## config.mk

```make
export PLATFORM = asap7
export DESIGN_NAME = gaussian_stream_ctrl
export DESIGN_NICKNAME = d
export VERILOG_FILES = /design/src/rtl/gaussian_stream_ctrl.sv
export SDC_FILE = /design/constraint.sdc
export NUM_CORES = 1
export LEC_CHECK = 0
export BUFFER_PORTS_ARGS = -buffer_cell BUFx2_ASAP7_75t_R
export CORE_ASPECT_RATIO = 0.5
export CORE_MARGIN = 3
export CORE_UTILIZATION = 50
export CORNER = TC
export DETAILED_ROUTE_END_ITERATION = 16
export GPL_TIMING_DRIVEN = 0
export PLACE_DENSITY = 0.7
export SLEW_MARGIN = 0
export SYNTH_ARGS = -nofsm -noshare
export SYNTH_HDL_FRONTEND = slang
export SYNTH_SLANG_ARGS = --single-unit
export TNS_END_PERCENT = 20
```

## constraint.sdc

```tcl
# times in ps, capacitances in fF
create_clock -name Clk -period 670 [get_ports Clk]
set_input_delay 67 -clock Clk [delete_from_list [all_inputs] [get_ports Clk]]
set_output_delay 67 -clock Clk [all_outputs]
set_load 0.5 [all_outputs]
```

## src/rtl/gaussian_stream_ctrl.sv

```systemverilog
// -----------------------------------------------------------------------------
// gaussian_stream_ctrl
//
// Sequences one frame through the separable 5-tap Gaussian filter datapath.
// The controller gates the filter clock enable, drives the filter pixel input
// and its synchronous clear, hides the filter fill latency (two lines plus two
// pixels) and drains the pipeline with zero pixels at the end of the frame.
//
// Ports
//   Clk, Reset_n             clock (rising edge), asynchronous active-low reset
//   start                    1-cycle pulse, begins a frame when idle
//   abort                    synchronous, drops the current frame (no done)
//   busy                     high whenever not idle
//   done                     1-cycle pulse after the last output is accepted
//   in_valid/in_ready/in_data        pixel source handshake
//   filt_din/filt_clk_en/filt_reset  filter datapath control
//   filt_dout                filter result (combinational in filt_din)
//   out_valid/out_ready/out_data     filtered pixel handshake
//   out_sof/out_eol/out_eof  frame/line markers, qualified by out_valid
// -----------------------------------------------------------------------------
module gaussian_stream_ctrl #(
    parameter int WIDTH  = 400,
    parameter int HEIGHT = 300
) (
    input  logic       Clk,
    input  logic       Reset_n,
    input  logic       start,
    input  logic       abort,
    output logic       busy,
    output logic       done,
    input  logic       in_valid,
    output logic       in_ready,
    input  logic [7:0] in_data,
    output logic [7:0] filt_din,
    output logic       filt_clk_en,
    output logic       filt_reset,
    input  logic [7:0] filt_dout,
    output logic       out_valid,
    input  logic       out_ready,
    output logic [7:0] out_data,
    output logic       out_sof,
    output logic       out_eol,
    output logic       out_eof
);

    localparam int LAT  = 2 * WIDTH + 2;
    localparam int NPIX = WIDTH * HEIGHT;
    localparam int CW   = $clog2(NPIX + 1);
    localparam int COLW = (WIDTH > 1) ? $clog2(WIDTH) : 1;

    localparam logic [CW-1:0]   LAT_LAST  = CW'(LAT - 1);
    localparam logic [CW-1:0]   NPIX_LAST = CW'(NPIX - 1);
    localparam logic [COLW-1:0] COL_LAST  = COLW'(WIDTH - 1);

    // S_ABORT is the clear cycle entered on abort: it drives exactly what
    // S_CLEAR drives but returns to S_IDLE instead of starting the fill.
    typedef enum logic [2:0] {
        S_IDLE,
        S_CLEAR,
        S_FILL,
        S_RUN,
        S_FLUSH,
        S_ABORT
    } state_t;

    state_t            state;
    state_t            state_nxt;
    logic [CW-1:0]     in_cnt;
    logic [CW-1:0]     out_cnt;
    logic [COLW-1:0]   col;
    logic              in_fire;
    logic              out_fire;
    logic              clearing;

    // Handshake events. In RUN one source pixel and one filtered pixel move
    // together so the filter only ever advances when the output is taken.
    always_comb begin
        in_fire  = 1'b0;
        out_fire = 1'b0;
        case (state)
            S_FILL:  in_fire = in_valid;
            S_RUN: begin
                in_fire  = in_valid & out_ready;
                out_fire = in_valid & out_ready;
            end
            S_FLUSH: out_fire = out_ready;
            default: ;
        endcase
    end

    assign clearing = (state == S_CLEAR) || (state == S_ABORT);

    // State register.
    always_ff @(posedge Clk or negedge Reset_n) begin
        if (!Reset_n) begin
            state <= S_IDLE;
        end else begin
            state <= state_nxt;
        end
    end

    // Next-state logic; abort overrides every other transition.
    always_comb begin
        state_nxt = state;
        if (abort && (state != S_IDLE)) begin
            state_nxt = S_ABORT;
        end else begin
            case (state)
                S_IDLE:  if (start) state_nxt = S_CLEAR;
                S_CLEAR: state_nxt = S_FILL;
                S_FILL:  if (in_fire && (in_cnt == LAT_LAST)) state_nxt = S_RUN;
                S_RUN:   if (in_fire && (in_cnt == NPIX_LAST)) state_nxt = S_FLUSH;
                S_FLUSH: if (out_fire && (out_cnt == NPIX_LAST)) state_nxt = S_IDLE;
                S_ABORT: state_nxt = S_IDLE;
                default: state_nxt = S_IDLE;
            endcase
        end
    end

    // Frame counters and the registered done pulse.
    always_ff @(posedge Clk or negedge Reset_n) begin
        if (!Reset_n) begin
            in_cnt  <= '0;
            out_cnt <= '0;
            col     <= '0;
            done    <= 1'b0;
        end else begin
            done <= (state == S_FLUSH) && out_fire && (out_cnt == NPIX_LAST) && !abort;
            if (clearing) begin
                in_cnt  <= '0;
                out_cnt <= '0;
                col     <= '0;
            end else begin
                if (in_fire) begin
                    in_cnt <= in_cnt + 1'b1;
                end
                if (out_fire) begin
                    out_cnt <= out_cnt + 1'b1;
                    col     <= (col == COL_LAST) ? '0 : col + 1'b1;
                end
            end
        end
    end

    // Output decode.
    always_comb begin
        busy        = (state != S_IDLE);
        in_ready    = 1'b0;
        out_valid   = 1'b0;
        filt_din    = '0;
        filt_clk_en = 1'b0;
        filt_reset  = !Reset_n || clearing;
        case (state)
            S_FILL: begin
                in_ready    = 1'b1;
                filt_din    = in_data;
                filt_clk_en = in_fire;
            end
            S_RUN: begin
                in_ready    = out_ready;
                out_valid   = in_valid;
                filt_din    = in_data;
                filt_clk_en = in_fire;
            end
            S_FLUSH: begin
                out_valid   = 1'b1;
                filt_clk_en = out_ready;
            end
            default: ;
        endcase
        out_data = filt_dout;
        out_sof  = out_valid && (out_cnt == '0);
        out_eol  = out_valid && (col == COL_LAST);
        out_eof  = out_valid && (out_cnt == NPIX_LAST);
    end

endmodule

```

# After elaboration in Yosys (flattened, before gate mapping)
# Cells that the tools add are included.
classes:
  add_sub_neg: 3
  n_eq_ne: 13
  mux: 19
  n_bitwise: 1
  n_reduce_logical: 21
op_table:
  columns: ["op", "n"]
  rows:
  - ["17-bit 2-to-1 mux", 4]
  - ["17-bit by 1-bit adder with 17-bit output (second input constant)", 2]
  - ["17-bit == test (second input constant)", 2]
  - ["9-bit 2-to-1 mux", 3]
  - ["17-bit by 10-bit == test with 1-bit output (second input constant)", 1]
  - ["17-bit logical NOT", 1]
  - ["3-bit 2-to-1 mux", 5]
  - ["3-bit case mux with 5 select lines", 1]
  - ["3-bit inequality test (second input constant)", 4]
  - ["1-bit logical AND", 10]
  - ["1-bit case mux with 2 select lines", 5]
  - ["9-bit by 1-bit adder with 9-bit output (second input constant)", 1]
  - ["9-bit == test (second input constant)", 1]
  - ["8-bit 2-to-1 mux", 1]
  - ["3-bit by 2-bit == test with 1-bit output (second input constant)", 2]
  - ["3-bit == test (second input constant)", 2]
  - ["4-bit AND reduction", 1]
  - ["2-bit nonzero test", 2]
  - ["3-bit by 1-bit == test with 1-bit output (second input constant)", 1]
  - ["3-bit logical NOT", 1]
  - ["3-bit nonzero test", 1]
  - ["1-bit logical NOT", 2]
  - ["1-bit logical OR", 2]
  - ["2-bit OR reduction", 1]
  - ["1-bit AND", 1]
totals:
  reg_bits: 47
  inputBits: 22
  output_inout_bits: 25

# Logic depth before layout (Yosys ltp)
# Gate-level depths: netlist of the first run.
logic_depth:
  depth_word: 6
  ltp_mapped: 8
  mapped_depth_nobuf: 6

# Worst setup path before layout of the first run
# OpenSTA, ideal clock, no wires.
synth_path:
  path_type: "register to register"
  start: "register state[2]"
  end: "register in_cnt[14]"
  arrival_ps: 312.6
  required_time_ps: 651.5
  slack_ps: 338.9
  path_stages_with_launch: 8
  n_path_buf: 1
  period_less_slack_ps: 331.1
  path_cell_list: "DFFASRHQNx1 -> INVx3 -> OR3x2 -> OR5x1 -> BUFx3 -> OR5x1 -> XOR2x2 -> AND2x4"
synth_via:
  elab_chain_cells: 3
  elab_cells_between_ends: 8
  cone_classes: "4 x eq/ne; 2 x mux; 2 x reduce/logical"
synth_lines:
  columns: ["item", "line", "source"]
  rows:
  - ["from (decl)", "66", "state_t state;"]
  - ["from (signal assigned)", "98", "state <= state_nxt;"]
  - ["3-bit by 2-bit == test with 1-bit output (tied with other cells)", "80", "case (state)"]
  - ["1-bit case mux with 2 select lines or 1-bit logical OR (tied branches)", "80, 91", null]
  - ["2-bit nonzero test (no source line) or 17-bit 2-to-1 mux (tied branches)", null, null]
  - ["to (signal assigned)", "135", "in_cnt <= in_cnt + 1'b1;"]
  - ["to (decl)", "68", "logic [CW-1:0] in_cnt;"]
# Parallel ways exist; a longest one is shown, timed or not.
# A chain may end at the register's enable or synchronous reset.

# Final worst setup path of the first run
layout_path:
  start: "register state[1]"
  end: "output port out_eof"
layout_via:
  elab_chain_cells: 3
  elab_cells_between_ends: 4
  cone_classes: "2 x eq/ne; 1 x mux; 1 x reduce/logical"
layout_lines:
  columns: ["item", "line", "source"]
  rows:
  - ["3-bit == test or 3-bit by 2-bit == test with 1-bit output (tied branches)", "153", "case (state)"]
  - ["1-bit case mux with 2 select lines (*)", "153", null]
  - ["1-bit logical AND (*)", "174", "out_eof = out_valid && (out_cnt == NPIX_LAST);"]
  - ["to (decl)", "43", "output logic out_eof"]
# Every way passes the cells marked *; elsewhere a longest branch is shown, timed or not.

==> results.txt, run 1 <==
Status -> complete, no violations
Mapped Area -> 41.7 sq um
CP Buf/Inv Count -> 5
Post-cts resize count -> 0
DR vias/cell -> 6.97
Area grow syn2layout -> 17.0%
Detail Placement HPWL -> 681 microns
Max Clk Rate -> 2510 MHz
Clock sinks -> 47
Vias -> 3,006
Largest net degree at the start of global routing -> 49
Syn. warnings -> 1
Antenna-violating nets left -> 0
Design area -> 48.8 sq um
Worst skew pair latency -> 58 ps
Leakage -> 36.8 nW
Startpoint types -> flip-flop
Psw -> 0.108 mW
Fin crit share -> 59.5%
R2r startpoint -> state[2]$_DFFE_PN0P_
Switch share -> 44.2%
Placed cell areas -> 47.9 sq um
Wire length per cell -> 2.02 microns
Routability congestion estimate -> 0.540
Slew @ Worst Pin -> 235 ps
Logic pwr share -> 50.5%
Int Pwr -> 0.136 mW
Total grt overflow -> 0
Post-synthesis sequential area ratio -> 42.7%
CP max stage delay -> 59 ps
RSZ-0062 raised after global routing -> no
Fin nets -> 406
Diodes inserted -> 0
Seq. cell area -> 17.8 sq um
Number of top-level pins -> 47
Final setup vio count -> 0
Root buf cell -> BUFx4
Non-filler cells in the finished layout -> 431
Hold Path Class -> input port to asynchronous set/reset pin
Max-Cap Viols -> 0
CP cell instances -> BUFx3 > INVx1 > BUFx2 > AND3x1 > AO21x1 > BUFx2 > AND5x1 > BUFx2
Initial Util -> 52.3%
Routed wire length -> 872 microns
Setup crit start -> state[1]$_DFFE_PN0P_
Final hold viol count -> 0
CP Data Required Time -> 603 ps
WP data arrival -> 332 ps
Placeable Area -> 79.8 sq um
Area of the multi-input gates -> 21.2 sq um
CTS tree -> built
Area share of the largest cell type after synthesis -> 42.7%
# hold bufs at CTS -> 0
Final Slew Violations -> 0
Hold WS -> 37.0 ps
Pwr Density -> 4980 nW/um^2
H-tree levels -> 2
Slew HR -> 26.6%
TNS Setup -> 0 ps
Layout Utilization -> 61.2%
Final setup skew -> 3.70 ps
Cell taking the most area after synthesis -> DFFASRHQNx1
Synth cell types -> 32
Clock share of power -> 21.5%
Worst path most repeated cell -> BUFx2
Yosys reg bits -> 47
Setup CP Type -> flip-flop to output pin
CTS buffer count -> 5
Avg Synthesized Cell Area -> 0.142 sq um
CP max stage cell -> DFFASRHQNx1
Ranking of synthesized cells by area -> DFFASRHQNx1 (43%), AND3x1 (6.9%), XOR2x2 (5.4%)
Final worst path period need -> 399 ps
Share of cells above drive strength 1 -> 34.8%
Dpl cells -> 423
Total die area -> 236 sq um
Cells after Synth -> 293
Drt initial violations -> 66
Crit Path Max Fanout -> 10
Fill count -> 420
Die height -> 12.5 microns
Vias in the first global route -> 2,807
Die width -> 18.9 microns
Clk buf depth -> 2
Setup crit end kind -> output pin
I/O Buffers -> 38
Reg clk slew, reported paths -> 26 ps
Part of the power in registers -> 28.0%
Peak supply drop -> 3520 uV
FP Rows -> 23
DR DRC count -> 0
Family with the most delay on the worst path -> buffers and inverters
DRT Pass-1 Iters -> 3
First-pass GRT wire length -> 1380 microns
Post-CTS setup buffer count -> 0
Total GRT Usage -> 4.53%
==> power groups by stage <==
stage / clock network [mW] / registers (mW) / logic, mW
after floorplan: 0 / 0.0684 / 0.0965
after global placement: 0 / 0.0695 / 0.123
after detailed placement: 0 / 0.0697 / 0.124
after CTS: 0.0535 / 0.0679 / 0.124
after global routing: 0.0555 / 0.0685 / 0.130
final: 0.0524 / 0.0680 / 0.123
==> area by class of cell <==
cell class	count	area share, %
multi-input cells	202	43.5
flip-flops and latches	47	36.5
repair buffers	38	5.67
tie cells	47	4.21
plain buffers	23	3.52
well taps	46	2.75
inverters	20	1.88
clock buffers	7	1.82
clock inverters	1	0.149
==> cells in the mapped netlist, drive strengths merged <==
cell	instances
AND2	26
AND3	33
AND4	9
AND5	4
AO21	7
AO22	1
AO31	1
AO32	2
AOI21	2
AOI22	1
BUF	23
DFFASRHQN	47
INV	20
NAND2	13
NAND3	1
NOR2	13
NOR3	3
OA21	4
OA211	2
OAI21	9
OR2	6
OR3	18
OR4	17
OR5	8
TIEHI	1
XNOR2	8
XOR2	14
==> flip-flops by register name, summed over array words and instances, names as in the netlist <==
| register | cells |
|---|---|
| col | 9 |
| out_cnt | 17 |
| done | 1 |
| in_cnt | 17 |
| state | 3 |
==> routing by layer <==
metal / vias up / track usage [%] / routed length (microns)
M1: 1149 / - / -
M2: 1647 / 9.01 / 305
M5: 0 / 2.03 / 60
M6: 0 / 0 / 0
M7: - / 0 / 0
M3: 174 / 8.72 / 400
M4: 36 / 2.41 / 106
==> logic make-up (layout without fill, tap and decap cells) <==
logic type	count (synthesis)	after routing	synth area share [%]
and+or+nand+nor	151	151	34.6
DFF	47	47	42.7
buffers and inverters	43	89	6.32
AOI/OAI and AO/OA	29	29	7.86
xor gates and xnor gates	22	22	8.45
other	1	47	0.105
==> stage by stage <==
step | power, mW | worst slack (ps)
6_report | 0.243 | 271
3_3_place_gp | 0.192 | 318
3_5_place_dp | 0.193 | 316
2_1_floorplan | 0.165 | 339
4_1_cts | 0.245 | 269
5_1_grt | 0.254 | 256
==> cell usage in the layout (no fill, tap or decap), types with 7 or more instances in the layout <==
| cell type | count |
|---|---|
| OR4x1 | 17 |
| AND3x1 | 33 |
| XNOR2x2 | 8 |
| AND4x1 | 9 |
| OAI21x1 | 9 |
| XOR2x2 | 14 |
| AO21x1 | 7 |
| DFFASRHQNx1 | 47 |
| NAND2x1 | 13 |
| AND2x2 | 25 |
| OR3x1 | 17 |
| TIEHIx1 | 47 |
| INVx1 | 18 |
| BUFx2 | 58 |
| OR5x1 | 8 |
| NOR2x1 | 13 |
==> worst paths after layout <==
check,endpoint,slack (ps),cells past startpoint
setup / recovery,out_eof,271,8
hold reg to reg,col[7]$_DFFE_PN0P_,64,1
max in group asynchronous,in_cnt[7]$_DFFE_PN0P_,576,1
min in group Clk,done$_DFF_PN0_,44,3
setup reg to reg,in_cnt[14]$_DFFE_PN0P_,314,7
hold / removal,col[3]$_DFFE_PN0P_,37,1
No activity file was read; power rests on OpenSTA's default activity.
==> inputs of run 2 (changes only) <==
- PLACE_DENSITY: 0.7 -> 0.72
- clock period: 670 -> 350 ps (I/O delays scaled with it)
==> results.txt, run 2 (same netlist as run 1, synthesis figures left out) <==
Status -> complete, no violations (unchanged)
Layout Utilization -> 61.4% (was 61.2%)
CP max stage cell -> DFFASRHQNx1 (unchanged)
Vias -> 3,072 (was 3,006)
Fill count -> 432 (was 420)
Final Slew Violations -> 0 (unchanged)
Startpoint types -> flip-flop (unchanged)
Diodes inserted -> 0 (unchanged)
Largest net degree at the start of global routing -> 49 (unchanged)
Share of cells above drive strength 1 -> 35.8% (was 34.8%)
Wire length per cell -> 2.06 microns (was 2.02 microns)
Final worst path period need -> 346 ps
Final setup vio count -> 0 (unchanged)
Placeable Area -> 79.8 sq um (unchanged)
Routability congestion estimate -> 0.564 (was 0.540)
Clk buf depth -> 2 (unchanged)
Worst path most repeated cell -> OR5x1 (was BUFx2)
Worst R2R Setup Slack -> 4 ps (was 314 ps)
# hold bufs at CTS -> 0 (unchanged)
Family with the most delay on the worst path -> simple AND/OR/NAND/NOR gates (was buffers and inverters)
Initial Util -> 52.3% (unchanged)
Root buf cell -> BUFx4 (unchanged)
CTS tree -> built (unchanged)
Design area -> 49.0 sq um (was 48.8 sq um)
Total grt overflow -> 0 (unchanged)
Setup crit end kind -> flip-flop (was output pin)
FP Rows -> 23 (unchanged)
Final setup skew -> 5.34 ps (was 3.70 ps)
Worst skew pair latency -> 60 ps (was 58 ps)
Placed cell areas -> 47.9 sq um (unchanged)
Slew HR -> 24.9% (was 26.6%)
CTS buffer count -> 5 (unchanged)
Final hold viol count -> 0 (unchanged)
DR DRC count -> 0 (unchanged)
Max Clk Rate -> 2890 MHz
Die width -> 18.9 microns (unchanged)
Leading registers by flop count -> in_cnt x17, out_cnt x17, col x9 (unchanged)
Total GRT Usage -> 4.51% (was 4.53%)
DR vias/cell -> 7.08 (was 6.97)
Drt initial violations -> 117 (was 66)
Reg clk slew, reported paths -> 26 ps (about the same)
RSZ-0062 raised after global routing -> yes (was no)
Non-filler cells in the finished layout -> 434 (was 431)
Commonest non-fill, non-tap cell in the layout -> BUFx2 (unchanged)
Hold Path Class -> input port to asynchronous set/reset pin (unchanged)
CP max stage delay -> 82 ps (was 59 ps)
DRT Pass-1 Iters -> 4 (was 3)
CP cell instances -> INVx3 > OR3x2 > OR5x1 > BUFx3 > OR5x1 > XOR2x2 > AND2x4 (was BUFx3 > INVx1 > BUFx2 > AND3x1 > AO21x1 > BUFx2 > AND5x1 > BUFx2)
Most frequent cells in the layout -> BUFx2 (57), DFFASRHQNx1 (47), TIEHIx1 (47) (was BUFx2 (58), DFFASRHQNx1 (47), TIEHIx1 (47))
H-tree levels -> 2 (unchanged)
Fin crit share -> 99.0%
First-pass GRT wire length -> 1390 microns (was 1380 microns)
Leakage -> 37.2 nW (was 36.8 nW)
WP data arrival -> 389 ps (was 332 ps)
CP Data Required Time -> 393 ps (was 603 ps)
Die height -> 12.5 microns (unchanged)
Peak supply drop -> 6200 uV (was 3520 uV)
Power Total -> 0.463 mW (was 0.243 mW)
Area grow syn2layout -> 17.4% (was 17.0%)
CP Buf/Inv Count -> 2 (was 5)
Total die area -> 236 sq um (unchanged)
Vias in the first global route -> 2,793 (was 2,807)
Number of top-level pins -> 47 (unchanged)
Max-Cap Viols -> 0 (unchanged)
Setup CP Type -> flip-flop to flip-flop (was flip-flop to output pin)
Routed wire length -> 893 microns (was 872 microns)
Fin nets -> 409 (was 406)
Detail Placement HPWL -> 689 microns (was 681 microns)
Pwr Density -> 9450 nW/um^2 (was 4980 nW/um^2)
I/O Buffers -> 38 (unchanged)
Slew @ Worst Pin -> 240 ps (was 235 ps)
Antenna-violating nets left -> 0 (unchanged)
Dpl cells -> 423 (unchanged)
Crit Path Max Fanout -> 8 (was 10)
Clock sinks -> 47 (unchanged)
-- run 2: changes by cell type in the layout (fill, tap and decap cells not counted), sizes merged --
cell,before,now
BUF,68,70
INV,21,22
-- run 2: what timing repair did --
item                                    in CTS  in global routing
gates cloned                                 0                  0
resized for setup                            3                  1
endpoints found under the setup margin       4                  3
setup buffers                                1                  3
hold endpoints to repair                     0                  0
pin swaps                                    2                  0
-- run 2: area by class of cell --
| class | instances | area [sq um] | share of cell area [%] |
|---|---|---|---|
| inverters | 20 | 0.933 | 1.90 |
| tie cells | 47 | 2.06 | 4.19 |
| plain buffers | 22 | 1.72 | 3.51 |
| repair buffers | 42 | 3.12 | 6.37 |
| well taps | 46 | 1.34 | 2.74 |
| multi-input cells | 202 | 21.3 | 43.5 |
| clock inverters | 2 | 0.146 | 0.297 |
| clock buffers | 6 | 0.583 | 1.19 |
| flip-flops and latches | 47 | 17.8 | 36.3 |
-- run 2: worst reg2reg max path, stage by stage (launching register included) --
cell and delay, ps:
DFFASRHQNx1 82, INVx3 24, OR3x2 48, OR5x1 46, BUFx3 26, OR5x1 47
XOR2x2 39, AND2x4 18
-- run 2: final timing paths --
kind / to / depth (start not counted) / start
min reg2reg: col[7]$_DFFE_PN0P_ / 1 / col[7]$_DFFE_PN0P_
max in group asynchronous: in_cnt[1]$_DFFE_PN0P_ / 1 / Reset_n
max reg2reg: in_cnt[14]$_DFFE_PN0P_ / 7 / state[2]$_DFFE_PN0P_
min: col[6]$_DFFE_PN0P_ / 1 / Reset_n
min in group Clk: done$_DFF_PN0_ / 3 / abort
max: in_cnt[14]$_DFFE_PN0P_ / 7 / state[2]$_DFFE_PN0P_
-- run 2: routing by layer --
layer / GRT usage (%) / vias up / wire [microns]
M1: - / 1155 / -
M2: 9.19 / 1691 / 315
M3: 8.70 / 185 / 420
M4: 2.37 / 41 / 101
M5: 1.79 / 0 / 55
M6: 0 / 0 / 0
M7: 0 / - / 0
-- run 2: stage by stage --
stage,hold slack [ps],setup slack (ps),setup TNS (ps)
final,2.52,3.60,0
after global routing,8.81,-3.19,-3.19
after CTS,7.69,1.86,0
after detailed placement,66.9,1.74,0
after global placement,65.2,6.58,0
after floorplan,13.8,18.9,0
-- run 2: report_power, final --
part | total [mW] | leakage [nW] | internal (mW) | switching [mW]
Clock | 0.0841 | 0.819 | 0.0312 | 0.0529
Sequential | 0.131 | 6.72 | 0.113 | 0.0186
Combinational | 0.248 | 29.7 | 0.108 | 0.140
==> inputs of run 3 (changes only) <==
==> constraint.sdc (replaced) <==
# times in ps, capacitances in fF
create_clock -name Clk -period 350 [get_ports Clk]
set_input_delay 17.5 -clock Clk [delete_from_list [all_inputs] [get_ports Clk]]
set_output_delay 17.5 -clock Clk [all_outputs]
set_load 0.5 [all_outputs]
==> results.txt, run 3 (same netlist as run 1, synthesis figures left out) <==
Total GRT Usage -> 4.51% (unchanged)
Status -> finished, violations left (was complete, no violations)
Area grow syn2layout -> 17.5% (was 17.4%)
I/O Buffers -> 38 (unchanged)
Layout Utilization -> 61.5% (was 61.4%)
Drt initial violations -> 114 (was 117)
Share of cells above drive strength 1 -> 35.7% (was 35.8%)
Clk buf depth -> 2 (unchanged)
Routed M4 length -> 103 microns (was 101 microns)
Hold Path Class -> input port to asynchronous set/reset pin (unchanged)
Leading registers by flop count -> in_cnt x17, out_cnt x17, col x9 (unchanged)
Final hold viol count -> 1 (was 0)
Final worst path period need -> 345 ps (was 346 ps)
Vias -> 3,062 (was 3,072)
DRT Pass-1 Iters -> 4 (unchanged)
Final setup skew -> 4.59 ps (was 5.34 ps)
Non-filler cells in the finished layout -> 435 (was 434)
Root buf cell -> BUFx4 (unchanged)
Slew HR -> 23.9% (was 24.9%)
Vias in the first global route -> 2,805 (was 2,793)
CTS tree -> built (unchanged)
Detail Placement HPWL -> 689 microns (unchanged)
R2R depth -> 7 (unchanged)
H-tree levels -> 2 (unchanged)
Initial Util -> 52.3% (unchanged)
Startpoint types -> flip-flop (unchanged)
Clock sinks -> 47 (unchanged)
Placeable Area -> 79.8 sq um (unchanged)
Antenna-violating nets left -> 0 (unchanged)
Reg clk slew, reported paths -> 26 ps (about the same)
Number of top-level pins -> 47 (unchanged)
DR vias/cell -> 7.04 (was 7.08)
First-pass GRT wire length -> 1400 microns (was 1390 microns)
Leakage -> 37.1 nW (was 37.2 nW)
Placed cell areas -> 47.9 sq um (unchanged)
Setup crit end kind -> flip-flop (unchanged)
Max Clk Rate -> 2900 MHz (was 2890 MHz)
DR WL M3 -> 419 microns (was 420 microns)
Fin nets -> 410 (was 409)
Commonest non-fill, non-tap cell in the layout -> BUFx2 (unchanged)
FP Rows -> 23 (unchanged)
Most frequent cells in the layout -> BUFx2 (61), DFFASRHQNx1 (47), TIEHIx1 (47) (was BUFx2 (57), DFFASRHQNx1 (47), TIEHIx1 (47))
Total grt overflow -> 0 (unchanged)
Fin crit share -> 98.6% (was 99.0%)
RSZ-0062 raised after global routing -> yes (unchanged)
TNS Setup -> 0 ps (unchanged)
Power Total -> 0.458 mW (was 0.463 mW)
Wire length on M2 -> 309 microns (was 315 microns)
Wire length per cell -> 2.04 microns (was 2.06 microns)
Crit Reg-Reg Endpoint -> in_cnt[14]$_DFFE_PN0P_ (unchanged)
Failing checks -> hold timing
Slew @ Worst Pin -> 244 ps (was 240 ps)
Slack of the critical path -> 4.91 ps (was 3.60 ps)
Design area -> 49.0 sq um (about the same)
Total die area -> 236 sq um (unchanged)
Largest net degree at the start of global routing -> 49 (unchanged)
Diodes inserted -> 0 (unchanged)
Setup CP Type -> flip-flop to flip-flop (unchanged)
Hold WS -> -0.0805 ps (was 2.52 ps)
Die height -> 12.5 microns (unchanged)
Worst R2R Setup Slack -> 5 ps (was 4 ps)
Routed wire length -> 888 microns (was 893 microns)
WP data arrival -> 388 ps (was 389 ps)
Max-Cap Viols -> 0 (unchanged)
Pwr Density -> 9340 nW/um^2 (was 9450 nW/um^2)
Routability congestion estimate -> 0.564 (unchanged)
R2r startpoint -> state[0]$_DFFE_PN0P_ (was state[2]$_DFFE_PN0P_)
CTS buffer count -> 5 (unchanged)
CP Data Required Time -> 393 ps (about the same)
Final Slew Violations -> 0 (unchanged)
DR DRC count -> 0 (unchanged)
Crit Path Max Fanout -> 7 (was 8)
Worst skew pair latency -> 60 ps (about the same)
Final setup vio count -> 0 (unchanged)
Die width -> 18.9 microns (unchanged)
Dpl cells -> 423 (unchanged)
Peak supply drop -> 6560 uV (was 6200 uV)
Setup slack at placement -> 1.74 ps (unchanged)
run 3: changes by cell type in the layout (fill, tap and decap cells not counted), sizes merged:
cell and change:
BUF +1
run 3: where the power goes:
part / leakage [nW] / internal (mW) / switching, mW
logic: 29.6 / 0.105 / 0.139
clock network: 0.819 / 0.0312 / 0.0528
registers: 6.72 / 0.113 / 0.0169
run 3: metal layers:
layer  track usage [%]  up-vias  share of wire (%)
M4                2.46       39                 12
M2                9.09     1676                 35
M6                   0        0                  0
M7                   0        -                  0
M3                8.73      190                 47
M5                1.79        0                6.3
M1                   -     1157                  -
run 3: critical path, cell delays in order, from the launching register on:
cell,delay (ps)
DFFASRHQNx1,79
NOR2x1,20
OR3x2,45
OR5x1,46
BUFx3,26
OR5x1,55
XOR2x2,39
AND2x4,18
run 3: what timing repair did:
action                                  CTS  global route
endpoints found under the setup margin    2             3
hold buffers                              2             1
endpoints found under the hold margin     2             2
gates resized for setup                   1             3
pin swaps                                 0             1
setup buffers                             1             0
run 3: layout make-up:
type | count | area (sq um)
Multi-Input combinational cell | 202 | 21.2
Buffer | 23 | 1.85
Tap cell | 46 | 1.34
Timing Repair Buffer | 42 | 3.08
Sequential cell | 47 | 17.8
Clock buffer | 6 | 0.583
Tie cell | 47 | 2.06
Clock inverter | 2 | 0.146
Fill cell | 428 | 30.8
Inverter | 20 | 0.933
run 3: worst max-delay path by stage:
stage | start | endpoint | slack [ps] | depth (start not counted)
after CTS | in_cnt[4]$_DFFE_PN0P_ | in_cnt[14]$_DFFE_PN0P_ | 5 | 6
after global placement | state[2]$_DFFE_PN0P_ | in_cnt[14]$_DFFE_PN0P_ | 7 | 7
after detailed placement | state[2]$_DFFE_PN0P_ | in_cnt[14]$_DFFE_PN0P_ | 2 | 7
after global routing | in_cnt[4]$_DFFE_PN0P_ | in_cnt[14]$_DFFE_PN0P_ | -1 | 6
final | state[0]$_DFFE_PN0P_ | in_cnt[14]$_DFFE_PN0P_ | 5 | 7
after floorplan | state[2]$_DFFE_PN0P_ | in_cnt[14]$_DFFE_PN0P_ | 19 | 7
